This design was run with a modified .lib file in place of the original IHP SG13G2 PDK's. Gate delays, capacitances and power were changed (see the excerpt below), so these are not the results of the original IHP SG13G2. The PDK's .lef, .gds and wire RC files are unchanged.

File: src/rtl/dht11_pkg.sv
// dht11_pkg: DHT11 timing constants, us-to-cycles conversion, state encoding and frame helpers
// Shared by the sensor emulator and the host FSM so both ends agree on the protocol.
package dht11_pkg;
  localparam int FRAME_BITS        = 40;
  localparam int DHT_START_MIN_US  = 18000;
  localparam int DHT_REPLY_WAIT_US = 30;
  localparam int DHT_RESP_LOW_US   = 80;
  localparam int DHT_RESP_HIGH_US  = 80;
  localparam int DHT_BIT_LOW_US    = 50;
  localparam int DHT_BIT0_HIGH_US  = 26;
  localparam int DHT_BIT1_HIGH_US  = 70;
  typedef enum logic [3:0] {
    ST_IDLE       = 4'd0,
    ST_HOST_LOW   = 4'd1,
    ST_REPLY_WAIT = 4'd2,
    ST_RESP_LOW   = 4'd3,
    ST_RESP_HIGH  = 4'd4,
    ST_BIT_LOW    = 4'd5,
    ST_BIT_HIGH   = 4'd6
  } state_t;
  function automatic int us2cyc(int clk_freq, int us);
    return (clk_freq / 1_000_000) * us;
  endfunction
  // Sum of the four payload bytes mod 256, optionally with its LSB flipped.
  function automatic logic [7:0] csum8(logic [7:0] a, logic [7:0] b, logic [7:0] c, logic [7:0] d,
                                       logic corrupt);
    return (a + b + c + d) ^ {7'b0, corrupt};
  endfunction
endpackage

File: src/rtl/dht11_sensor_emu_if.sv
// dht11_sensor_emu_if: line and payload signals of the DHT11 sensor emulator
//   line_in        sampled single-wire data line (asynchronous)
//   line_drive_low 1 = pull the line low, 0 = release
//   enable         0 = ignore start pulses
//   hum_*/temp_*   payload bytes, corrupt_csum flips the checksum LSB
//   busy           start accepted until frame end
//   start_seen     1-cycle pulse on accepted start
//   frame_sent     1-cycle pulse on final release
interface dht11_sensor_emu_if;
  logic       line_in;
  logic       line_drive_low;
  logic       enable;
  logic [7:0] hum_int;
  logic [7:0] hum_dec;
  logic [7:0] temp_int;
  logic [7:0] temp_dec;
  logic       corrupt_csum;
  logic       busy;
  logic       start_seen;
  logic       frame_sent;
  modport master (
    output line_in, enable, hum_int, hum_dec, temp_int, temp_dec, corrupt_csum,
    input  line_drive_low, busy, start_seen, frame_sent
  );
  modport slave (
    input  line_in, enable, hum_int, hum_dec, temp_int, temp_dec, corrupt_csum,
    output line_drive_low, busy, start_seen, frame_sent
  );
endinterface

File: src/rtl/dht11_sensor_emu_sync_2ff.sv
// sync_2ff: two-flop synchroniser for an asynchronous single-bit input
//   clk, reset_n  clock and asynchronous active-low reset
//   d_i           asynchronous input
//   q_o           synchronised output (2-cycle latency), RST_VAL while in reset
module sync_2ff #(
  parameter logic RST_VAL = 1'b0
) (
  input  logic clk,
  input  logic reset_n,
  input  logic d_i,
  output logic q_o
);
  logic [1:0] sync_q;
  always_ff @(posedge clk or negedge reset_n)
    if (!reset_n) sync_q <= {2{RST_VAL}};
    else          sync_q <= {sync_q[0], d_i};
  assign q_o = sync_q[1];
endmodule

File: src/rtl/dht11_sensor_emu.sv
// dht11_sensor_emu: DHT11 responder that answers a host start pulse with the preamble and a 40-bit frame
//   clk, reset_n  clock and asynchronous active-low reset
//   bus           dht11_sensor_emu_if slave: data line, payload bytes, status pulses
module dht11_sensor_emu
  import dht11_pkg::*;
#(
  parameter int CLK_FREQ      = 12_000_000,
  parameter int START_MIN_US  = DHT_START_MIN_US,
  parameter int REPLY_WAIT_US = DHT_REPLY_WAIT_US,
  parameter int RESP_LOW_US   = DHT_RESP_LOW_US,
  parameter int RESP_HIGH_US  = DHT_RESP_HIGH_US,
  parameter int BIT_LOW_US    = DHT_BIT_LOW_US,
  parameter int BIT0_HIGH_US  = DHT_BIT0_HIGH_US,
  parameter int BIT1_HIGH_US  = DHT_BIT1_HIGH_US
) (
  input logic               clk,
  input logic               reset_n,
  dht11_sensor_emu_if.slave bus
);
  localparam int START_MIN = us2cyc(CLK_FREQ, START_MIN_US);
  localparam int CNT_W     = ($clog2(START_MIN + 1) > 18) ? $clog2(START_MIN + 1) : 18;
  localparam int BC_W      = $clog2(FRAME_BITS + 1);
  typedef logic [CNT_W-1:0] cnt_t;
  localparam cnt_t CNT_MAX        = '1;
  localparam cnt_t START_MIN_C    = cnt_t'(START_MIN);
  // Phase end values: a phase of N cycles ends when the counter reaches N-1.
  localparam cnt_t REPLY_LAST     = cnt_t'(us2cyc(CLK_FREQ, REPLY_WAIT_US) - 1);
  localparam cnt_t RESP_LOW_LAST  = cnt_t'(us2cyc(CLK_FREQ, RESP_LOW_US) - 1);
  localparam cnt_t RESP_HIGH_LAST = cnt_t'(us2cyc(CLK_FREQ, RESP_HIGH_US) - 1);
  localparam cnt_t BIT_LOW_LAST   = cnt_t'(us2cyc(CLK_FREQ, BIT_LOW_US) - 1);
  localparam cnt_t BIT0_LAST      = cnt_t'(us2cyc(CLK_FREQ, BIT0_HIGH_US) - 1);
  localparam cnt_t BIT1_LAST      = cnt_t'(us2cyc(CLK_FREQ, BIT1_HIGH_US) - 1);

  state_t                state_q, state_d;
  cnt_t                  cnt_q, cnt_d;
  logic [BC_W-1:0]       bit_cnt_q, bit_cnt_d;
  logic [FRAME_BITS-1:0] shreg_q, shreg_d;
  logic                  drive_q, drive_d;
  logic                  busy_q, busy_d;
  logic                  start_q, start_d;
  logic                  sent_q, sent_d;
  logic                  line_s;
  logic                  start_ok;
  logic                  last_bit;

  // Idle line is high, so the synchroniser resets to 1 to avoid a false start.
  sync_2ff #(.RST_VAL(1'b1)) u_sync (
    .clk     (clk),
    .reset_n (reset_n),
    .d_i     (bus.line_in),
    .q_o     (line_s)
  );

  assign start_ok = cnt_q >= START_MIN_C;
  assign last_bit = bit_cnt_q == BC_W'(FRAME_BITS);
  // Drive follows the next state so the line changes on the same edge as the state.
  assign drive_d  = (state_d == ST_RESP_LOW) || (state_d == ST_BIT_LOW);

  always_comb begin
    state_d   = state_q;
    cnt_d     = (cnt_q == CNT_MAX) ? cnt_q : cnt_q + 1'b1;
    bit_cnt_d = bit_cnt_q;
    shreg_d   = shreg_q;
    busy_d    = busy_q;
    start_d   = 1'b0;
    sent_d    = 1'b0;
    case (state_q)
      ST_IDLE: begin
        cnt_d   = '0;
        state_d = (bus.enable && !line_s) ? ST_HOST_LOW : ST_IDLE;
      end
      ST_HOST_LOW: if (line_s) begin
        cnt_d   = '0;
        state_d = start_ok ? ST_REPLY_WAIT : ST_IDLE;
        start_d = start_ok;
        busy_d  = start_ok;
        shreg_d = start_ok ? {bus.hum_int, bus.hum_dec, bus.temp_int, bus.temp_dec,
                              csum8(bus.hum_int, bus.hum_dec, bus.temp_int, bus.temp_dec,
                                    bus.corrupt_csum)} : shreg_q;
      end
      ST_REPLY_WAIT: if (cnt_q == REPLY_LAST) begin
        cnt_d   = '0;
        state_d = ST_RESP_LOW;
      end
      ST_RESP_LOW: if (cnt_q == RESP_LOW_LAST) begin
        cnt_d   = '0;
        state_d = ST_RESP_HIGH;
      end
      ST_RESP_HIGH: if (cnt_q == RESP_HIGH_LAST) begin
        cnt_d     = '0;
        bit_cnt_d = '0;
        state_d   = ST_BIT_LOW;
      end
      ST_BIT_LOW: if (cnt_q == BIT_LOW_LAST) begin
        cnt_d   = '0;
        state_d = last_bit ? ST_IDLE : ST_BIT_HIGH;
        sent_d  = last_bit;
        busy_d  = !last_bit;
      end
      ST_BIT_HIGH: if (cnt_q == (shreg_q[FRAME_BITS-1] ? BIT1_LAST : BIT0_LAST)) begin
        cnt_d     = '0;
        shreg_d   = {shreg_q[FRAME_BITS-2:0], 1'b0};
        bit_cnt_d = bit_cnt_q + 1'b1;
        state_d   = ST_BIT_LOW;
      end
      default: state_d = ST_IDLE;
    endcase
  end

  always_ff @(posedge clk or negedge reset_n)
    if (!reset_n) begin
      state_q   <= ST_IDLE;
      cnt_q     <= '0;
      bit_cnt_q <= '0;
      shreg_q   <= '0;
      drive_q   <= 1'b0;
      busy_q    <= 1'b0;
      start_q   <= 1'b0;
      sent_q    <= 1'b0;
    end else begin
      state_q   <= state_d;
      cnt_q     <= cnt_d;
      bit_cnt_q <= bit_cnt_d;
      shreg_q   <= shreg_d;
      drive_q   <= drive_d;
      busy_q    <= busy_d;
      start_q   <= start_d;
      sent_q    <= sent_d;
    end

  assign bus.line_drive_low = drive_q;
  assign bus.busy           = busy_q;
  assign bus.start_seen     = start_q;
  assign bus.frame_sent     = sent_q;
endmodule

File: src/flat_wrapper.sv
// flat-port wrapper written by rule: the top's interface ports become plain ports
module dht11_sensor_emu_flat import dht11_pkg::*;
#(
  parameter int CLK_FREQ      = 12_000_000,
  parameter int START_MIN_US  = DHT_START_MIN_US,
  parameter int REPLY_WAIT_US = DHT_REPLY_WAIT_US,
  parameter int RESP_LOW_US   = DHT_RESP_LOW_US,
  parameter int RESP_HIGH_US  = DHT_RESP_HIGH_US,
  parameter int BIT_LOW_US    = DHT_BIT_LOW_US,
  parameter int BIT0_HIGH_US  = DHT_BIT0_HIGH_US,
  parameter int BIT1_HIGH_US  = DHT_BIT1_HIGH_US
)
  (clk, reset_n, bus_line_in, bus_enable, bus_hum_int, bus_hum_dec, bus_temp_int, bus_temp_dec, bus_corrupt_csum, bus_line_drive_low, bus_busy, bus_start_seen, bus_frame_sent);
  dht11_sensor_emu_if bus_i ();
  input logic clk;
  input logic reset_n;
  input wire logic [$bits(bus_i.line_in)-1:0] bus_line_in;
  input wire logic [$bits(bus_i.enable)-1:0] bus_enable;
  input wire logic [$bits(bus_i.hum_int)-1:0] bus_hum_int;
  input wire logic [$bits(bus_i.hum_dec)-1:0] bus_hum_dec;
  input wire logic [$bits(bus_i.temp_int)-1:0] bus_temp_int;
  input wire logic [$bits(bus_i.temp_dec)-1:0] bus_temp_dec;
  input wire logic [$bits(bus_i.corrupt_csum)-1:0] bus_corrupt_csum;
  output wire logic [$bits(bus_i.line_drive_low)-1:0] bus_line_drive_low;
  output wire logic [$bits(bus_i.busy)-1:0] bus_busy;
  output wire logic [$bits(bus_i.start_seen)-1:0] bus_start_seen;
  output wire logic [$bits(bus_i.frame_sent)-1:0] bus_frame_sent;
  assign bus_i.line_in = bus_line_in;
  assign bus_i.enable = bus_enable;
  assign bus_i.hum_int = bus_hum_int;
  assign bus_i.hum_dec = bus_hum_dec;
  assign bus_i.temp_int = bus_temp_int;
  assign bus_i.temp_dec = bus_temp_dec;
  assign bus_i.corrupt_csum = bus_corrupt_csum;
  assign bus_line_drive_low = bus_i.line_drive_low;
  assign bus_busy = bus_i.busy;
  assign bus_start_seen = bus_i.start_seen;
  assign bus_frame_sent = bus_i.frame_sent;
  dht11_sensor_emu #(.CLK_FREQ(CLK_FREQ), .START_MIN_US(START_MIN_US), .REPLY_WAIT_US(REPLY_WAIT_US), .RESP_LOW_US(RESP_LOW_US), .RESP_HIGH_US(RESP_HIGH_US), .BIT_LOW_US(BIT_LOW_US), .BIT0_HIGH_US(BIT0_HIGH_US), .BIT1_HIGH_US(BIT1_HIGH_US)) u_core (.clk(clk), .reset_n(reset_n), .bus(bus_i));
endmodule
File: config.mk
export PLATFORM = ihp-sg13g2
export DESIGN_NAME = dht11_sensor_emu_flat
export DESIGN_NICKNAME = d
export VERILOG_FILES = /design/src/rtl/dht11_pkg.sv /design/src/rtl/dht11_sensor_emu_if.sv /design/src/rtl/dht11_sensor_emu_sync_2ff.sv /design/src/rtl/dht11_sensor_emu.sv /design/src/flat_wrapper.sv
export SDC_FILE = /design/constraint.sdc
export NUM_CORES = 1
export LEC_CHECK = 0
export ABC_CLOCK_PERIOD_IN_PS = 3020
export BUFFER_PORTS_ARGS = -buffer_cell sg13g2_buf_1
export CORE_UTILIZATION = 35
export DETAILED_ROUTE_END_ITERATION = 12
export GPL_ROUTABILITY_DRIVEN = 0
export GPL_TIMING_DRIVEN = 0
export LIB_FILES = /design/modified/sg13g2_stdcell_typ_1p20V_25C.lib
export PLACE_DENSITY = 0.6
export SLEW_MARGIN = 25
export SYNTH_ARGS = -nofsm -noshare
export SYNTH_HDL_FRONTEND = slang
export SYNTH_SLANG_ARGS = --single-unit
File: constraint.sdc
create_clock -name clk -period 3.02 [get_ports clk]
set_clock_uncertainty 0.1 [all_clocks]
set_input_delay 0 -clock clk [delete_from_list [all_inputs] [get_ports clk]]
set_output_delay 0 -clock clk [all_outputs]
set_load 0.01 [all_outputs]
File: ihp-sg13g2_excerpts/config.mk
# From ihp-sg13g2/config.mk (excerpt)
# A value set with ?= is a default, which the design's own settings replace.
export DONT_USE_CELLS += \
sg13g2_lgcp_1 \
sg13g2_sighold \
sg13g2_slgcp_1 \
sg13g2_dfrbp_2
export MIN_ROUTING_LAYER    ?= Metal2
export MAX_ROUTING_LAYER    ?= Metal5
File: ihp-sg13g2_excerpts/tech.lef
# From ihp-sg13g2/lef/sg13g2_tech.lef (excerpt)
LAYER Metal2
  TYPE ROUTING ;
  DIRECTION VERTICAL ;
  PITCH 0.48 ;
  WIDTH 0.20 ;
END Metal2
LAYER Metal3
  TYPE ROUTING ;
  DIRECTION HORIZONTAL ;
  PITCH 0.42 ;
  WIDTH 0.20 ;
END Metal3
LAYER Metal4
  TYPE ROUTING ;
  DIRECTION VERTICAL ;
  PITCH 0.48 ;
  WIDTH 0.20 ;
END Metal4
LAYER Metal5
  TYPE ROUTING ;
  DIRECTION HORIZONTAL ;
  PITCH 0.42 ;
  WIDTH 0.20 ;
END Metal5
# From ihp-sg13g2/lef/sg13g2_stdcell.lef (excerpt)
SITE CoreSite
  CLASS CORE ;
  SIZE 0.48 BY 3.78 ;
END CoreSite
File: ihp-sg13g2_excerpts/setRC.tcl
# From ihp-sg13g2/setRC.tcl (excerpt)
# kohm/um and pF/um, for estimates until the routed wires are extracted.
set_layer_rc -layer Metal2 -resistance 2.53519E-03 -capacitance 1.69121E-04
set_layer_rc -layer Metal3 -resistance 1.54329E-03 -capacitance 1.82832E-04
set_layer_rc -layer Metal4 -resistance 6.31424E-04 -capacitance 1.66454E-04
set_layer_rc -layer Metal5 -resistance 6.84051E-04 -capacitance 8.57431E-05
set_wire_rc -signal -resistance 2.07259E-03 -capacitance 1.73072E-04
set_wire_rc -clock -resistance 2.48603E-03 -capacitance 1.44812E-04
File: ihp-sg13g2_excerpts/modified/cells.lib
/* Modified .lib (not the original IHP SG13G2 values) */
/* An excerpt, not the whole library; the values are the modified ones that the flow read. Cells:
   for some kinds of gate, the type with the most total area after synthesis of run 1. It also
   covers part of the worst setup path after layout of run 1. Some of that path's arcs have their
   delay table, with only the index points near the path's slews and loads. Where several tables fit
   an arc's edges, the slowest sets its delay; tables that set no delay on this path are left out.
   The other tables are samples, cut to their first index points. Other cells, attributes and tables
   are omitted. */
/* /design/modified/sg13g2_stdcell_typ_1p20V_25C.lib (modified) */
library (sg13g2_stdcell_typ_1p20V_25C) {
  delay_model : table_lookup;
  capacitive_load_unit (1,pf);
  leakage_power_unit : "1pW";
  time_unit : "1ns";
  voltage_unit : "1V";
  nom_voltage : 1.2;
  power_lut_template (POWER_7x7ds1) {
    variable_1 : input_transition_time;
    variable_2 : total_output_net_capacitance;
  }
  lu_table_template (TIMING_DELAY_7x7ds1) {
    variable_1 : input_net_transition;
    variable_2 : total_output_net_capacitance;
  }
  power_lut_template (passive_POWER_7x1ds1) {
    variable_1 : input_transition_time;
  }
  cell (sg13g2_a21oi_1) {
    area : 9.072;
    cell_leakage_power : 103.029;
    pin (Y) {
      direction : "output";
      function : "!((A1*A2)+B1)";
      internal_power () {
        related_pin : "B1";
        rise_power (POWER_7x7ds1) {
          index_1 ("0.0186, 0.0966, 0.174");
          index_2 ("0.001, 0.0234");
          values ( \
            "0.0024914, 0.00298849", \
            "0.00242536, 0.00271201", \
            "0.00259645, 0.00262697" \
          );
        }
      }
    }
    pin (A1) {
      direction : "input";
      capacitance : 0.00235086;
      rise_capacitance : 0.00232902;
      fall_capacitance : 0.0023727;
    }
    pin (A2) {
      direction : "input";
      capacitance : 0.0023786;
      rise_capacitance : 0.00241474;
      fall_capacitance : 0.00234246;
    }
    pin (B1) {
      direction : "input";
      capacitance : 0.00224507;
      rise_capacitance : 0.00230006;
      fall_capacitance : 0.00219008;
    }
  }
  cell (sg13g2_a22oi_1) {
    area : 10.8486;
    pin (Y) {
      direction : "output";
      function : "!((A1*A2)+(B1*B2))";
      timing () {
        related_pin : "B1";
        timing_sense : negative_unate;
        timing_type : combinational;
        when : "(A1 * !A2)";
        cell_fall (TIMING_DELAY_7x7ds1) {
          index_1 ("0.0186, 0.0966, 0.174");
          index_2 ("0.001, 0.0234");
          values ( \
            "0.0353605, 0.119271", \
            "0.0585665, 0.152798", \
            "0.0726746, 0.18122" \
          );
        }
      }
    }
    pin (A1) {
      direction : "input";
      capacitance : 0.00242082;
      rise_capacitance : 0.00240284;
      fall_capacitance : 0.00243879;
    }
    pin (A2) {
      direction : "input";
      capacitance : 0.00241464;
      rise_capacitance : 0.00245471;
      fall_capacitance : 0.00237458;
    }
    pin (B1) {
      direction : "input";
      capacitance : 0.00236954;
      rise_capacitance : 0.00247654;
      fall_capacitance : 0.00226255;
    }
    pin (B2) {
      direction : "input";
      capacitance : 0.002352;
      rise_capacitance : 0.00240146;
      fall_capacitance : 0.00230256;
    }
  }
  cell (sg13g2_and2_1) {
    area : 9.072;
    cell_leakage_power : 88.0704;
    pin (X) {
      direction : "output";
      function : "(A*B)";
      timing () {
        related_pin : "A";
        timing_sense : positive_unate;
        timing_type : combinational;
        cell_rise (TIMING_DELAY_7x7ds1) {
          index_1 ("0.0186, 0.0966, 0.174");
          index_2 ("0.001, 0.0234, 0.039");
          values ( \
            "0.0702754, 0.143187, 0.189512", \
            "0.104396, 0.17834, 0.224584", \
            "0.126788, 0.201607, 0.248091" \
          );
        }
      }
    }
    pin (A) {
      direction : "input";
      capacitance : 0.0020849;
      rise_capacitance : 0.00208638;
      fall_capacitance : 0.00208341;
    }
    pin (B) {
      direction : "input";
      capacitance : 0.00207962;
      rise_capacitance : 0.00212339;
      fall_capacitance : 0.00203585;
    }
  }
  cell (sg13g2_buf_1) {
    area : 7.2576;
    cell_leakage_power : 84.9441;
    pin (X) {
      direction : "output";
      function : "A";
    }
    pin (A) {
      direction : "input";
      capacitance : 0.00237656;
      rise_capacitance : 0.00240737;
      fall_capacitance : 0.00234575;
    }
  }
  cell (sg13g2_dfrbpq_1) {
    area : 48.9888;
    cell_leakage_power : 301.204;
    pin (Q) {
      direction : "output";
      function : "IQ";
      timing () {
        related_pin : "CLK";
        timing_sense : non_unate;
        timing_type : rising_edge;
        cell_rise (TIMING_DELAY_7x7ds1) {
          index_1 ("0.0186, 0.0966");
          index_2 ("0.001, 0.0234");
          values ( \
            "0.12505, 0.177245", \
            "0.155106, 0.207762" \
          );
        }
      }
    }
    pin (CLK) {
      direction : "input";
      capacitance : 0.00288047;
      rise_capacitance : 0.00308812;
      fall_capacitance : 0.0026382;
      internal_power () {
        rise_power (passive_POWER_7x1ds1) {
          index_1 ("0.0186, 0.0966, 0.174");
          values ( \
            "0.0115991, 0.0111935, 0.0112212" \
          );
        }
      }
    }
    pin (D) {
      direction : "input";
      capacitance : 0.0014764;
      rise_capacitance : 0.00146591;
      fall_capacitance : 0.00148691;
    }
    pin (RESET_B) {
      direction : "input";
      capacitance : 0.00529013;
      rise_capacitance : 0.00530045;
      fall_capacitance : 0.00528152;
    }
    ff (IQ,IQN) {
      clear : "RESET_B'";
      clocked_on : "CLK";
      next_state : "D";
    }
  }
  cell (sg13g2_dlygate4sd3_1) {
    area : 16.3296;
    pin (X) {
      direction : "output";
      function : "A";
      timing () {
        related_pin : "A";
        timing_sense : positive_unate;
        timing_type : combinational;
        cell_rise (TIMING_DELAY_7x7ds1) {
          index_1 ("0.0186, 0.0966");
          index_2 ("0.001, 0.0234, 0.039");
          values ( \
            "0.265689, 0.325675, 0.360204", \
            "0.296965, 0.35698, 0.391447" \
          );
        }
      }
    }
    pin (A) {
      direction : "input";
      capacitance : 0.00157684;
      rise_capacitance : 0.00155732;
      fall_capacitance : 0.00159637;
    }
  }
  cell (sg13g2_inv_1) {
    area : 5.4432;
    cell_leakage_power : 67.4134;
    pin (Y) {
      direction : "output";
      function : "!(A)";
      timing () {
        related_pin : "A";
        timing_sense : negative_unate;
        timing_type : combinational;
        cell_rise (TIMING_DELAY_7x7ds1) {
          index_1 ("0.0186, 0.0966");
          index_2 ("0.001, 0.0234");
          values ( \
            "0.0162461, 0.0670686", \
            "0.0314684, 0.100629" \
          );
        }
      }
    }
    pin (A) {
      direction : "input";
      capacitance : 0.00286745;
      rise_capacitance : 0.0029192;
      fall_capacitance : 0.00281571;
    }
  }
  cell (sg13g2_mux2_1) {
    area : 18.144;
    cell_leakage_power : 204.461;
    pin (X) {
      direction : "output";
      function : "(!S*A0)+(S*A1)";
    }
    pin (A0) {
      direction : "input";
      capacitance : 0.00278055;
      rise_capacitance : 0.00282301;
      fall_capacitance : 0.00273808;
    }
    pin (A1) {
      direction : "input";
      capacitance : 0.00288461;
      rise_capacitance : 0.0029269;
      fall_capacitance : 0.00284232;
    }
    pin (S) {
      direction : "input";
      capacitance : 0.00505031;
      rise_capacitance : 0.00509659;
      fall_capacitance : 0.00500403;
    }
  }
  cell (sg13g2_mux2_2) {
    area : 19.9584;
    pin (X) {
      direction : "output";
      function : "(!S*A0)+(S*A1)";
      timing () {
        related_pin : "S";
        timing_sense : negative_unate;
        timing_type : combinational;
        when : "(A0 * !A1)";
        cell_fall (TIMING_DELAY_7x7ds1) {
          index_1 ("0.0966, 0.174, 0.3294");
          index_2 ("0.001, 0.0468, 0.078");
          values ( \
            "0.172052, 0.242225, 0.275903", \
            "0.191015, 0.261016, 0.294842", \
            "0.218287, 0.288248, 0.321904" \
          );
        }
      }
    }
    pin (A0) {
      direction : "input";
      capacitance : 0.00277208;
      rise_capacitance : 0.00281155;
      fall_capacitance : 0.0027326;
    }
    pin (A1) {
      direction : "input";
      capacitance : 0.00287527;
      rise_capacitance : 0.00291488;
      fall_capacitance : 0.00283566;
    }
    pin (S) {
      direction : "input";
      capacitance : 0.00504218;
      rise_capacitance : 0.0050886;
      fall_capacitance : 0.00499575;
    }
  }
  cell (sg13g2_nand2_1) {
    area : 7.2576;
    cell_leakage_power : 77.1833;
    pin (Y) {
      direction : "output";
      function : "!(A*B)";
    }
    pin (A) {
      direction : "input";
      capacitance : 0.00271277;
      rise_capacitance : 0.00275198;
      fall_capacitance : 0.00267357;
    }
    pin (B) {
      direction : "input";
      capacitance : 0.00279943;
      rise_capacitance : 0.00291027;
      fall_capacitance : 0.00268859;
    }
  }
  cell (sg13g2_nand2b_1) {
    area : 9.072;
    pin (Y) {
      direction : "output";
      function : "!(!A_N*B)";
      timing () {
        related_pin : "A_N";
        timing_sense : positive_unate;
        timing_type : combinational;
        cell_rise (TIMING_DELAY_7x7ds1) {
          index_1 ("0.174, 0.3294");
          index_2 ("0.001, 0.0234, 0.039");
          values ( \
            "0.102216, 0.166198, 0.208092", \
            "0.130668, 0.196801, 0.23861" \
          );
        }
      }
    }
    pin (A_N) {
      direction : "input";
      capacitance : 0.00210765;
      rise_capacitance : 0.00213577;
      fall_capacitance : 0.00207952;
    }
    pin (B) {
      direction : "input";
      capacitance : 0.00284385;
      rise_capacitance : 0.00295509;
      fall_capacitance : 0.00273262;
    }
  }
  cell (sg13g2_nor2_1) {
    area : 7.2576;
    cell_leakage_power : 45.6079;
    pin (Y) {
      direction : "output";
      function : "!(A+B)";
      timing () {
        related_pin : "A";
        timing_sense : negative_unate;
        timing_type : combinational;
        cell_rise (TIMING_DELAY_7x7ds1) {
          index_1 ("0.0186, 0.0966, 0.174");
          index_2 ("0.001, 0.0234");
          values ( \
            "0.0302025, 0.1245", \
            "0.0472396, 0.146909", \
            "0.056497, 0.166461" \
          );
        }
      }
    }
    pin (A) {
      direction : "input";
      capacitance : 0.00282783;
      rise_capacitance : 0.00280133;
      fall_capacitance : 0.00285434;
    }
    pin (B) {
      direction : "input";
      capacitance : 0.00271473;
      rise_capacitance : 0.00278328;
      fall_capacitance : 0.00264617;
    }
  }
  cell (sg13g2_o21ai_1) {
    area : 9.072;
    cell_leakage_power : 65.8528;
    pin (Y) {
      direction : "output";
      function : "!((A1+A2)*B1)";
      timing () {
        related_pin : "A1";
        timing_sense : negative_unate;
        timing_type : combinational;
        cell_rise (TIMING_DELAY_7x7ds1) {
          index_1 ("0.0186, 0.0966");
          index_2 ("0.001, 0.0234");
          values ( \
            "0.0641678, 0.214682", \
            "0.0915344, 0.245791" \
          );
        }
      }
    }
    pin (A1) {
      direction : "input";
      capacitance : 0.00343898;
      rise_capacitance : 0.00353346;
      fall_capacitance : 0.0033445;
    }
    pin (A2) {
      direction : "input";
      capacitance : 0.00340741;
      rise_capacitance : 0.00359809;
      fall_capacitance : 0.00321673;
    }
    pin (B1) {
      direction : "input";
      capacitance : 0.00327382;
      rise_capacitance : 0.00336561;
      fall_capacitance : 0.00318203;
    }
  }
  cell (sg13g2_or2_1) {
    area : 9.072;
    cell_leakage_power : 114.895;
    pin (X) {
      direction : "output";
      function : "(A+B)";
      timing () {
        related_pin : "A";
        timing_sense : positive_unate;
        timing_type : combinational;
        cell_rise (TIMING_DELAY_7x7ds1) {
          index_1 ("0.0186, 0.0966");
          index_2 ("0.001, 0.0234");
          values ( \
            "0.0563667, 0.122341", \
            "0.0935304, 0.160028" \
          );
        }
      }
    }
    pin (A) {
      direction : "input";
      capacitance : 0.00244406;
      rise_capacitance : 0.00243471;
      fall_capacitance : 0.00245341;
    }
    pin (B) {
      direction : "input";
      capacitance : 0.00227415;
      rise_capacitance : 0.00232547;
      fall_capacitance : 0.00222282;
    }
  }
  cell (sg13g2_xnor2_1) {
    area : 14.5152;
    cell_leakage_power : 163.604;
    pin (Y) {
      direction : "output";
      function : "!(A^B)";
      timing () {
        related_pin : "B";
        timing_sense : non_unate;
        timing_type : combinational;
        cell_rise (TIMING_DELAY_7x7ds1) {
          index_1 ("0.0186, 0.0966");
          index_2 ("0.001, 0.0234, 0.039");
          values ( \
            "0.0593964, 0.227065, 0.340494", \
            "0.0950533, 0.272441, 0.386235" \
          );
        }
      }
      internal_power () {
        related_pin : "B";
        rise_power (POWER_7x7ds1) {
          index_1 ("0.0186, 0.0966, 0.174");
          index_2 ("0.001, 0.0234, 0.039");
          values ( \
            "0.0105797, 0.0105357, 0.0102957", \
            "0.0101312, 0.0103409, 0.01029", \
            "0.0101387, 0.0103594, 0.0102863" \
          );
        }
      }
    }
    pin (A) {
      direction : "input";
      capacitance : 0.00522826;
      rise_capacitance : 0.00525913;
      fall_capacitance : 0.0051974;
    }
    pin (B) {
      direction : "input";
      capacitance : 0.00473213;
      rise_capacitance : 0.00475194;
      fall_capacitance : 0.00471232;
    }
  }
}
# results with the modified .lib
Use of the excerpt's cells after synthesis of run 1
{ "synth_cells_by_type": {"columns": ["cell_type", "count", "area_um2"], "rows": [
  ["dfrbpq_1", 73, 3576.2],
  ["a21oi_1", 97, 880.0],
  ["xnor2_1", 45, 653.2],
  ["nor2_1", 88, 638.7],
  ["and2_1", 46, 417.3],
  ["o21ai_1", 34, 308.4],
  ["nand2_1", 36, 261.3],
  ["buf_1", 32, 232.2],
  ["a22oi_1", 12, 130.2],
  ["inv_1", 19, 103.4],
  ["mux2_1", 4, 72.6],
  ["or2_1", 8, 72.6],
  ["nand2b_1", 3, 27.2],
  ["mux2_2", 1, 20.0],
  ["other types (19)", 91, 1041.5],
  ["all cells", 589, 8434.7]
]} }

Slew, load and delay along the final worst setup path of run 1
With extracted wires. A load is pins plus wire; the timer also models wire resistance, so a delay can differ from the table's value at that load.
{ "layout_launch": {"kind": "input-to-reg", "input_arrival_ns": 0.0000} }
{ "layout_path_arcs": {"columns": ["cell_type", "arc", "edge_in_out", "input_wire_delay_ns", "in_slew_ns", "load_pF", "arc_delay_ns", "out_arrival_ns"], "rows": [
  ["dlygate4sd3_1", "A->X", "rise->rise", 0.0000, 0.0001, 0.0049, 0.2688, 0.2688],
  ["buf_1", "A->X", "rise->rise", 0.0001, 0.0318, 0.0251, 0.0966, 0.3655],
  ["xnor2_1", "B->Y", "rise->rise", 0.0004, 0.0835, 0.0112, 0.1691, 0.5350],
  ["xnor2_1", "A->Y", "rise->rise", 0.0000, 0.1613, 0.0161, 0.2450, 0.7800],
  ["mux2_2", "S->X", "rise->fall", 0.0002, 0.2089, 0.0075, 0.2071, 0.9873],
  ["a221oi_1", "A1->Y", "fall->rise", 0.0001, 0.0381, 0.0151, 0.2161, 1.2035],
  ["nand2b_1", "A_N->Y", "rise->rise", 0.0002, 0.2213, 0.0033, 0.1176, 1.3213],
  ["a22oi_1", "B1->Y", "rise->fall", 0.0000, 0.0366, 0.0052, 0.0567, 1.3780],
  ["buf_4", "A->X", "fall->fall", 0.0000, 0.0561, 0.0197, 0.0719, 1.4500],
  ["a21o_1", "A1->X", "fall->fall", 0.0002, 0.0232, 0.0049, 0.0945, 1.5446],
  ["buf_4", "A->X", "fall->fall", 0.0000, 0.0293, 0.0198, 0.0620, 1.6067],
  ["mux2_1", "S->X", "fall->rise", 0.0002, 0.0226, 0.0057, 0.1172, 1.7242],
  ["nand4_1", "B->Y", "rise->fall", 0.0001, 0.0361, 0.0065, 0.1164, 1.8406],
  ["xor2_1", "B->X", "fall->fall", 0.0001, 0.1070, 0.0058, 0.1619, 2.0026],
  ["a21oi_2", "A2->Y", "fall->rise", 0.0001, 0.1152, 0.0023, 0.0779, 2.0805]
]} }
{ "layout_path_end": {"arrival_time_ns": 2.0806, "t_required_ns": 3.0459, "slack_ns": 0.9654} }

# results with the modified .lib
==> flow_summary.toml, run 1 <==
[pwr]
total_leakage_power_nw = 621.5
pwr_density_cell_nw_per_um2 = 275.3
worst_ir_drop_vdd_mv = 3.161

[status]
violations = "max-fanout violations"
status = "complete, but fails checks"

[die]
core_area_um2 = 23370
start_util_pct = 36.09
io_pins = 41
dieWidth_um = 190.2
die_height_um = 190.2
rows = 40
die_area_um2 = 36190
nWellTaps = 0

[clocking]
clk_root_buffer_cell = "sg13g2_buf_8"
clock_sink_count = 73
clock_tree_from_tritoncts = "done"
h-tree-depth = 4
clock_slew_seen_by_the_registers_of_the_worst_setup_and_hold_paths_ns = 0.02
insertion_delay_of_the_later_clocked_pin_in_the_worst_skew_pair_ns = 0.22
cts.path.max_buffers = 2
cts_resized = 0
cts_made_buffers = 17

[drt]
vias_per_cell = 6.176
totalWireLength_um = 17680
drt-initial-drc-count = 258
routed_wire_length_per_instance_um = 24.52
vias = 4453
first_pass_iters = 5
drt.antenna.violating_nets = 0
route.detailed.drc = 0

[min_path]
timing.hold.worst_path_depth = 3
hold_path.class = "in2reg"

[grt]
number_of_antenna_violations_at_the_first_check_in_global_routing = 0
grt_first_pass_wirelength_um = 28790
groute.usage.overall_pct = 6.845
grt_max_degree = 17
vias_in_the_first_global_route = 4543
gr-total-overflow = 0

[cells_and_area]
fin_nets = 753
insertedDiodeCount = 0
final_cells = 721
layout.cells.most_common = "sg13g2_buf_1"
proportion_of_layout_cells_with_a_drive_suffix_above_1_pct = 3.745
area_delta_synth_final_pct = 22.28
final_area_um2 = 10310
final_cell_mix = "sg13g2_buf_1, sg13g2_a21oi_1, sg13g2_nor2_1, sg13g2_dfrbpq_1, sg13g2_and2_1"

[setup_path]
endpoint_kind = "flip-flop"
worstSetupStartpoint = "bus_temp_int[1]"
worstReg2RegStart = "u_core.cnt_q[7]$_DFF_PN0_"
criticalPathCategory = "in2reg"
worst-path-max-fanout = 5
crit_end = "u_core.shreg_q[6]$_DFFE_PN0P_"
endpoint_required_time_on_the_critical_path_ns = 3.05
r2r.worst_path.cells = 15
worstPathArrival_ns = 2.08
reg2reg_setup_slack_ns = 1.13
start_kind = "input port"
worst_r2r_endpoint = "u_core.shreg_q[32]$_DFFE_PN0P_"

[synth]
syn-cell-area_um2 = 8435
avgSynthCellArea_um2 = 14.32
synth-warning-count = 1
post_syn_instances = 589
post_synthesis_sequential_area_ratio_pct = 42.40
yosysUniqueCellTypes = 33
ys_seq_elements = 73
synthesis.nets = 626

[timing]
timing.slew.headroom_pct = 82.50
final-hold-violation-count = 0
setup_viol = 0
tightest_slew_ns = 0.4389
grt_setup_unrepaired = "no"
fmax_ghz = 0.4867
finalCriticalPeriod_ns = 2.055
layout_worst_path_cycle_share_pct = 68.03
final.setup.tns_ns = 0
maxSlewViolCount = 0
drv_fanout = 1

[run]
maxCapViolations = 0

[placed_design]
placement.cell_area_um2 = 8972
portBuffers = 40
placed_cells_incl_taps = 663
dp.final_hpwl_um = 13810
==> state kept, by name (all words and copies together), names as in the netlist <==
name                       cells
u_core.shreg_q                40
u_core.bus.line_drive_low      1
u_core.bit_cnt_q               6
u_core.bus.start_seen          1
u_core.state_q                 3
u_core.bus.busy                1
u_core.u_sync.sync_q           2
u_core.cnt_q                  18
u_core.bus.frame_sent          1
==> Yosys cell counts (all sizes together) <==
cell type | number | share of area [%]
and2 | 46 | 4.9
nand2b | 3 | 0.32
mux2 | 5 | 1.1
or3 | 4 | 0.62
nand3 | 14 | 1.5
o21ai | 34 | 3.7
nand2 | 36 | 3.1
nor2 | 89 | 7.7
nor4 | 6 | 0.77
or2 | 10 | 1.1
xor2 | 11 | 1.9
buf | 36 | 3.5
a21oi | 98 | 11
xnor2 | 45 | 7.7
and4 | 1 | 0.17
inv | 19 | 1.2
a21o | 8 | 1.2
nor2b | 12 | 1.3
nand4 | 4 | 0.52
a221oi | 3 | 0.52
or4 | 3 | 0.52
dfrbpq | 73 | 42
nor3 | 12 | 1.3
and3 | 5 | 0.75
a22oi | 12 | 1.5
==> cell type report <==
cell class / count / area (um^2)
fillers: 1453 / 13050
multi-input cells: 461 / 4462
flip-flops and latches: 73 / 3576
repair buffers: 108 / 1092
clock buffers: 17 / 749.3
plain buffers: 36 / 293.9
inverters: 19 / 103.4
clock inverters: 7 / 38.10
==> worst min-delay path by stage <==
stage,slack [ns],endpoint,startpoint
2_1_floorplan,-0.06,u_core.u_sync.sync_q[0]$_DFF_PN1_,bus_line_in
3_3_place_gp,-0.01,u_core.u_sync.sync_q[0]$_DFF_PN1_,bus_line_in
3_5_place_dp,-0.01,u_core.u_sync.sync_q[0]$_DFF_PN1_,bus_line_in
4_1_cts,0.03,u_core.u_sync.sync_q[0]$_DFF_PN1_,bus_line_in
5_1_grt,0.03,u_core.u_sync.sync_q[0]$_DFF_PN1_,bus_line_in
6_report,0.03,u_core.u_sync.sync_q[0]$_DFF_PN1_,bus_line_in
==> per-stage QoR <==
step	utilization, %	total power, mW	hold WS, ns	setup WS, ns
after floorplan	-	1.507	-0.05979	1.317
after global placement	37.34	1.578	-0.01272	1.052
after detailed placement	38.39	1.587	-0.01154	1.003
after CTS	44.14	2.851	0.02582	0.9760
after global routing	44.14	2.930	0.02793	0.8140
final	44.14	2.840	0.03315	0.9654
==> cell families (layout without fill, tap and decap cells) <==
| family | after synthesis | count (layout) | synth area share (%) |
|---|---|---|---|
| flops | 73 | 73 | 42.40 |
| mux | 5 | 5 | 1.097 |
| buf+inv | 55 | 187 | 4.711 |
| compound gates | 155 | 155 | 17.53 |
| simple gates | 245 | 245 | 24.63 |
| xor+xnor | 56 | 56 | 9.637 |
==> critical path: stages <==
cell and delay [ns]:
sg13g2_dlygate4sd3_1 0.27, sg13g2_buf_1 0.10, sg13g2_xnor2_1 0.17, sg13g2_xnor2_1 0.25, sg13g2_mux2_2 0.21, sg13g2_a221oi_1 0.22, sg13g2_nand2b_1 0.12, sg13g2_a22oi_1 0.06
sg13g2_buf_4 0.07, sg13g2_a21o_1 0.09, sg13g2_buf_4 0.06, sg13g2_mux2_1 0.12, sg13g2_nand4_1 0.12, sg13g2_xor2_1 0.16, sg13g2_a21oi_2 0.08
==> power by group <==
part | internal, mW | total (mW) | switching (mW)
registers | 1.30 | 1.30 | 0.00154
logic | 0.160 | 0.307 | 0.147
clock network | 0.885 | 1.23 | 0.346
==> what timing repair did <==
item                                   4_1_cts  5_1_grt
setup buffers                                0        0
hold buffers                                34        0
endpoints found under the hold margin       34        0
==> routing by layer <==
layer	GRT usage (%)	up-vias	part of all wire [%]	routed length, um
Metal1	-	2303	-	-
Metal5	0	-	0	0
Metal3	10.53	92	44	7788
Metal2	17.62	2058	53	9334
Metal4	0	0	3.2	558
Note: power is estimated with default switching activity, not from simulation.
==> run 2: changes to the inputs <==
Settings changed: ABC_CLOCK_PERIOD_IN_PS 3020 to 1670, PLACE_DENSITY 0.6 to 0.62.
Clock period 3.02 ns to 1.67 ns, I/O delays scaled along.
# results with the modified .lib
==> run 2 against run 1 <==
Compared with the run above: critical endpoint unchanged; highest routed layer unchanged; cell count is 2.4% higher; first-iteration DRC count grew 34%; the run still ends with max-fanout violations unresolved; wire length is 3.5% higher; via count rose by 2.2%; largest cell class unchanged; clock power rose by 81%; critical path type unchanged.
==> flow_summary.toml, run 2 (synthesis gave the netlist of run 1 again) <==
[placed_design]
placed_cells_incl_taps = 663
dp.final_hpwl_um = 14060
portBuffers = 40

[pwr]
combPwrFrac_pct = 11.4
switching_share_of_total_power_pct = 17.62
power_frac_seq_pct = 45.5
power.clock.fraction_pct = 43.1
total_leakage_power_nw = 615.6
pwr_density_cell_nw_per_um2 = 491.2
power_switching_mw = 0.9113
p_int_mw = 4.261
worst_ir_drop_vdd_mv = 9.934

[grt]
grt_max_degree = 17
groute.usage.overall_pct = 7.031
gr-total-overflow = 0
vias_in_the_first_global_route = 4680
grt_first_pass_wirelength_um = 29530
number_of_antenna_violations_at_the_first_check_in_global_routing = 0

[setup_path]
reg2reg_setup_slack_ns = 0.13
cp_cell_sequence = "buf_1 > xnor2_1 > xnor2_1 > and2_1 > and2_2 > a21oi_1 > a22oi_1 > buf_4 > a21o_1 > mux2_1 > nand4_1 > xor2_1 > a21oi_2"
worst-path-max-fanout = 5
start_kind = "input port"
criticalPathCategory = "in2reg"
slowest_delay_ns = 0.28
slowest_cell_on_the_critical_path = "sg13g2_xnor2_1"
endpoint_kind = "flip-flop"
r2r.worst_path.cells = 13
worstReg2RegStart = "u_core.state_q[2]$_DFF_PN0_"
worst_r2r_endpoint = "u_core.shreg_q[32]$_DFFE_PN0P_"
endpoint_required_time_on_the_critical_path_ns = 1.70
worstPathArrival_ns = 1.63
cpMostUsedCell = "sg13g2_xnor2_1"

[cells_and_area]
final_cells = 738
fin_nets = 770
total_of_fill_cells_in_the_finished_design = 1429
area_delta_synth_final_pct = 24.84
proportion_of_layout_cells_with_a_drive_suffix_above_1_pct = 7.046
largest_reg_flops = 40
final_cell_mix = "sg13g2_buf_1, sg13g2_a21oi_1, sg13g2_nor2_1, sg13g2_dfrbpq_1"
insertedDiodeCount = 0
layout.cells.most_common = "sg13g2_buf_1"
registers.top_by_ff_count = "u_core.shreg_q"
reg.largest.list = "u_core.shreg_q: 40 flops, u_core.cnt_q: 18 flops, u_core.bit_cnt_q: 6 flops"

[timing]
finalCriticalPeriod_ns = 1.605
layout_worst_path_cycle_share_pct = 96.12
final.setup.tns_ns = 0
tightest_slew_ns = 0.3236
final-hold-violation-count = 0
fmax_ghz = 0.6230
setup_viol = 0
fin_worst_hold_slack_ns = 0.03217
drv_fanout = 1
timing.slew.headroom_pct = 87.09
maxSlewViolCount = 0

[clocking]
cts.path.max_buffers = 2
clk_root_buffer_cell = "sg13g2_buf_8"
clock_tree_from_tritoncts = "done"
cts_made_buffers = 17
clock_sink_count = 73
clock_slew_seen_by_the_registers_of_the_worst_setup_and_hold_paths_ns = 0.02
h-tree-depth = 4
insertion_delay_of_the_later_clocked_pin_in_the_worst_skew_pair_ns = 0.23

[min_path]
holdCritStartpoint = "bus_hum_dec[0]"
timing.hold.worst_path_depth = 3
hold_path.class = "in2reg"
min_delay_worst_endpoint = "u_core.shreg_q[24]$_DFFE_PN0P_"

[status]
violations = "max-fanout violations"
status = "complete, but fails checks"

[drt]
vias_per_cell = 6.169
routed_wire_length_per_instance_um = 24.80
metal3RoutedLength_um = 7970
totalWireLength_um = 18300
first_pass_iters = 5
drt-initial-drc-count = 347
detail_route.wirelength.metal2_um = 9660
vias = 4553
drt.antenna.violating_nets = 0
route.detailed.drc = 0
metal4WireLength_um = 669

[die]
rows = 40
dieWidth_um = 190.2
die_height_um = 190.2
io_pins = 41
start_util_pct = 36.09
nWellTaps = 0
die_area_um2 = 36190
core_area_um2 = 23370

[run]
maxCapViolations = 0
## run 2: cell count changes in the layout (fill, tap and decap cells not counted), moves of 2 or more
| cell | change |
|---|---|
| sg13g2_buf_1 | +2 |
| sg13g2_buf_2 | +12 |
| sg13g2_buf_4 | +2 |
| sg13g2_dfrbpq_1 | -4 |
| sg13g2_dfrbpq_2 | +4 |
| sg13g2_nor3_1 | -3 |
| sg13g2_nor3_2 | +3 |
## run 2: how the worst max path moves through the flow
| stage | from | to | depth (start not counted) |
|---|---|---|---|
| after global routing | bus_hum_dec[1] | u_core.shreg_q[6]$_DFFE_PN0P_ | 16 |
| after global placement | bus_temp_int[1] | u_core.shreg_q[6]$_DFFE_PN0P_ | 14 |
| after floorplan | bus_temp_int[1] | u_core.shreg_q[6]$_DFFE_PN0P_ | 13 |
| final | bus_temp_dec[2] | u_core.shreg_q[6]$_DFFE_PN0P_ | 13 |
| after detailed placement | bus_temp_int[1] | u_core.shreg_q[6]$_DFFE_PN0P_ | 14 |
| after CTS | u_core.cnt_q[6]$_DFF_PN0_ | u_core.shreg_q[32]$_DFFE_PN0P_ | 14 |
## run 2: final cells by class
type,instances,area [um^2],share of cell area (%)
Multi-Input combinational cell,461,4503,42.76
Buffer,34,274.0,2.602
Clock inverter,7,38.10,0.3618
Timing Repair Buffer,127,1279,12.15
Clock buffer,17,749.3,7.116
Inverter,19,103.4,0.9821
Sequential cell,73,3583,34.03
## run 2: critical path, delay by kind of cell
family	cells	cell delay (ns)
xor+xnor	3	0.59
simple gates	3	0.40
compound gates	4	0.35
buf+inv	2	0.18
mux	1	0.11
## run 2: timing repair
action | CTS | global route
setup buffers | 5 | 15
pin swaps | 5 | 19
hold buffers | 34 | 1
resized for setup | 2 | 23
hold endpoints to repair | 36 | 1
setup endpoints to repair | 39 | 47
## run 2: power by group through the flow
stage / Combinational, mW / Clock [mW] / Sequential, mW
final: 0.592 / 2.23 / 2.35
after global routing: 0.653 / 2.33 / 2.35
after CTS: 0.567 / 2.26 / 2.35
after global placement: 0.479 / 0 / 2.37
after floorplan: 0.357 / 0 / 2.37
after detailed placement: 0.507 / 0 / 2.37
## run 2: through the flow
stage / util (%) / setup WS [ns] / total power [mW] / cell area (um^2)
after global placement: 37.34 / -0.2955 / 2.852 / 8725
final: 45.06 / 0.06488 / 5.173 / 10530
after global routing: 45.06 / -0.01884 / 5.341 / 10530
after floorplan: - / -0.01616 / 2.724 / 8435
after CTS: 44.36 / 0.01616 / 5.178 / 10370
after detailed placement: 38.39 / -0.3875 / 2.874 / 8972
## run 2: layer usage
layer / GRT usage, % / part of all wire (%)
Metal5: 0 / 0
Metal4: 0.2094 / 3.7
Metal2: 17.75 / 53
Metal3: 10.92 / 44
==> run 3: changes to the inputs <==
Settings changed: GPL_TIMING_DRIVEN 0 to default.
# results with the modified .lib
==> run 3 against run 2 <==
Compared with the run above: the run still ends with max-fanout violations unresolved; critical path type unchanged; sequential power about the same; fmax increased by 1.1%; design area decreased by 2.3%; combinational power decreased by 3%; largest cell class unchanged; highest routed layer is now Metal5; cell count decreased by 2.2%; first-iteration DRC count decreased by 23%; critical endpoint unchanged; critical path depth unchanged.
==> flow_summary.toml, run 3 (synthesis gave the netlist of run 1 again) <==
[setup_path]
worst-path-max-fanout = 5
criticalPathCategory = "in2reg"
start_kind = "input port"
worstPathArrival_ns = 1.62
endpoint_kind = "flip-flop"
reg2reg_setup_slack_ns = 0.15
endpoint_required_time_on_the_critical_path_ns = 1.70

[drt]
first_pass_iters = 4
drt-initial-drc-count = 268
drt.antenna.violating_nets = 0
vias = 4410
routed_wire_length_per_instance_um = 23.16
totalWireLength_um = 16720
route.detailed.drc = 0
vias_per_cell = 6.108

[placed_design]
placed_cells_incl_taps = 657
placement.cell_area_um2 = 8900
post-place-ws_ns = -0.04236
portBuffers = 40
dp.final_hpwl_um = 13050

[run]
maxCapViolations = 0

[clocking]
clk_root_buffer_cell = "sg13g2_buf_8"
insertion_delay_of_the_later_clocked_pin_in_the_worst_skew_pair_ns = 0.22
cts.path.max_buffers = 2
clock_tree_from_tritoncts = "done"
clock_sink_count = 73
h-tree-depth = 4
clock_slew_seen_by_the_registers_of_the_worst_setup_and_hold_paths_ns = 0.02
cts_made_buffers = 17

[timing]
timing.slew.headroom_pct = 89.21
finalWorstSetupSlack_ns = 0.08159
final.setup.tns_ns = 0
fmax_ghz = 0.6296
maxSlewViolCount = 0
final-hold-violation-count = 0
grt_setup_unrepaired = "yes"
layout_worst_path_cycle_share_pct = 95.11
fin_worst_hold_slack_ns = 0.009753
drv_fanout = 1
finalCriticalPeriod_ns = 1.588
setup_viol = 0
tightest_slew_ns = 0.2705

[die]
die_height_um = 190.2
die_area_um2 = 36190
dieWidth_um = 190.2
io_pins = 41
rows = 40
nWellTaps = 0
core_area_um2 = 23370
start_util_pct = 36.09

[cells_and_area]
final_cells = 722
reg.largest.list = "u_core.shreg_q: 40 flops, u_core.cnt_q: 18 flops, u_core.bit_cnt_q: 6 flops"
final_cell_mix = "sg13g2_buf_1, sg13g2_a21oi_1, sg13g2_nor2_1, sg13g2_dfrbpq_1"
finish.utilization_pct = 44.05
largest_reg_flops = 40
total_of_fill_cells_in_the_finished_design = 1425
fin_nets = 754
insertedDiodeCount = 0
layout.cells.most_common = "sg13g2_buf_1"
final_area_um2 = 10290
multiInputGateArea_um2 = 4476
registers.top_by_ff_count = "u_core.shreg_q"
area_delta_synth_final_pct = 22.03
seqCellArea_um2 = 3576
proportion_of_layout_cells_with_a_drive_suffix_above_1_pct = 4.432

[grt]
groute.usage.overall_pct = 6.423
grt_first_pass_wirelength_um = 27220
number_of_antenna_violations_at_the_first_check_in_global_routing = 0
gr-total-overflow = 0
grt_max_degree = 17
vias_in_the_first_global_route = 4391

[pwr]
power.total_mw = 5.157
worst_ir_drop_vdd_mv = 10.23
pwr_density_cell_nw_per_um2 = 501.1
total_leakage_power_nw = 623.7

[status]
violations = "max-fanout violations"
status = "complete, but fails checks"

[min_path]
hold_path.class = "in2async"
==> run 3: cell count changes in the layout (fill, tap and decap cells not counted), moves of 3 or more <==
| cell | change |
|---|---|
| sg13g2_buf_2 | -9 |
| sg13g2_dlygate4sd3_1 | -6 |
| sg13g2_buf_4 | -4 |
| sg13g2_dfrbpq_1 | +4 |
| sg13g2_dfrbpq_2 | -4 |
| sg13g2_dlygate4sd2_1 | +4 |
| sg13g2_nor3_1 | +3 |
| sg13g2_nor3_2 | -3 |
==> run 3: power by group <==
group          switching [mW]  internal (mW)
Sequential            0.00435           2.35
Combinational           0.275          0.300
Clock                   0.626           1.60
Total                   0.905           4.25
==> run 3: layer usage <==
metal	GRT usage, %	routed length (um)	vias up
Metal5	0	1	-
Metal4	0.1232	605	2
Metal3	9.945	7251	109
Metal2	16.32	8864	1980
Metal1	-	-	2319
==> run 3: worst paths after layout <==
path                                              startpoint                             endpoint  cells past startpoint
max                                          bus_temp_dec[0]        u_core.shreg_q[6]$_DFFE_PN0P_                     13
min                                                  reset_n        u_core.shreg_q[0]$_DFFE_PN0P_                      2
max reg2reg                        u_core.cnt_q[1]$_DFF_PN0_  u_core.bus.line_drive_low$_DFF_PN0_                     10
min reg2reg                u_core.u_sync.sync_q[0]$_DFF_PN1_    u_core.u_sync.sync_q[1]$_DFF_PN1_                      0
max in group asynchronous                            reset_n       u_core.shreg_q[22]$_DFFE_PN0P_                      3
min in group clk                             bus_temp_int[2]       u_core.shreg_q[18]$_DFFE_PN0P_                      3
==> run 3: cell type report <==
type	count	share of cell area, %
sequential	73	34.74
multi-input combinational	461	43.49
clock inverter	7	0.3702
clock buffer	17	7.280
timing repair buffer	145	13.11
inverter	19	1.005
==> run 3: worst max-delay path, stage by stage <==
cell and delay, ns:
sg13g2_dlygate4sd3_1 0.28, sg13g2_buf_1 0.09, sg13g2_a21oi_1 0.08, sg13g2_nor2_1 0.05
sg13g2_or2_2 0.13, sg13g2_a221oi_1 0.16, sg13g2_nand2b_1 0.11, sg13g2_a22oi_1 0.08
sg13g2_a21o_1 0.15, sg13g2_mux2_1 0.13, sg13g2_nand4_1 0.12, sg13g2_xor2_1 0.16
sg13g2_a21oi_2 0.07
==> run 3: timing repair <==
item / 4_1_cts / 5_1_grt
setup buffers: 0 / 13
hold endpoints to repair: 33 / 0
gates resized for setup: 0 / 12
hold buffers: 33 / 0
endpoints found under the setup margin: 0 / 8
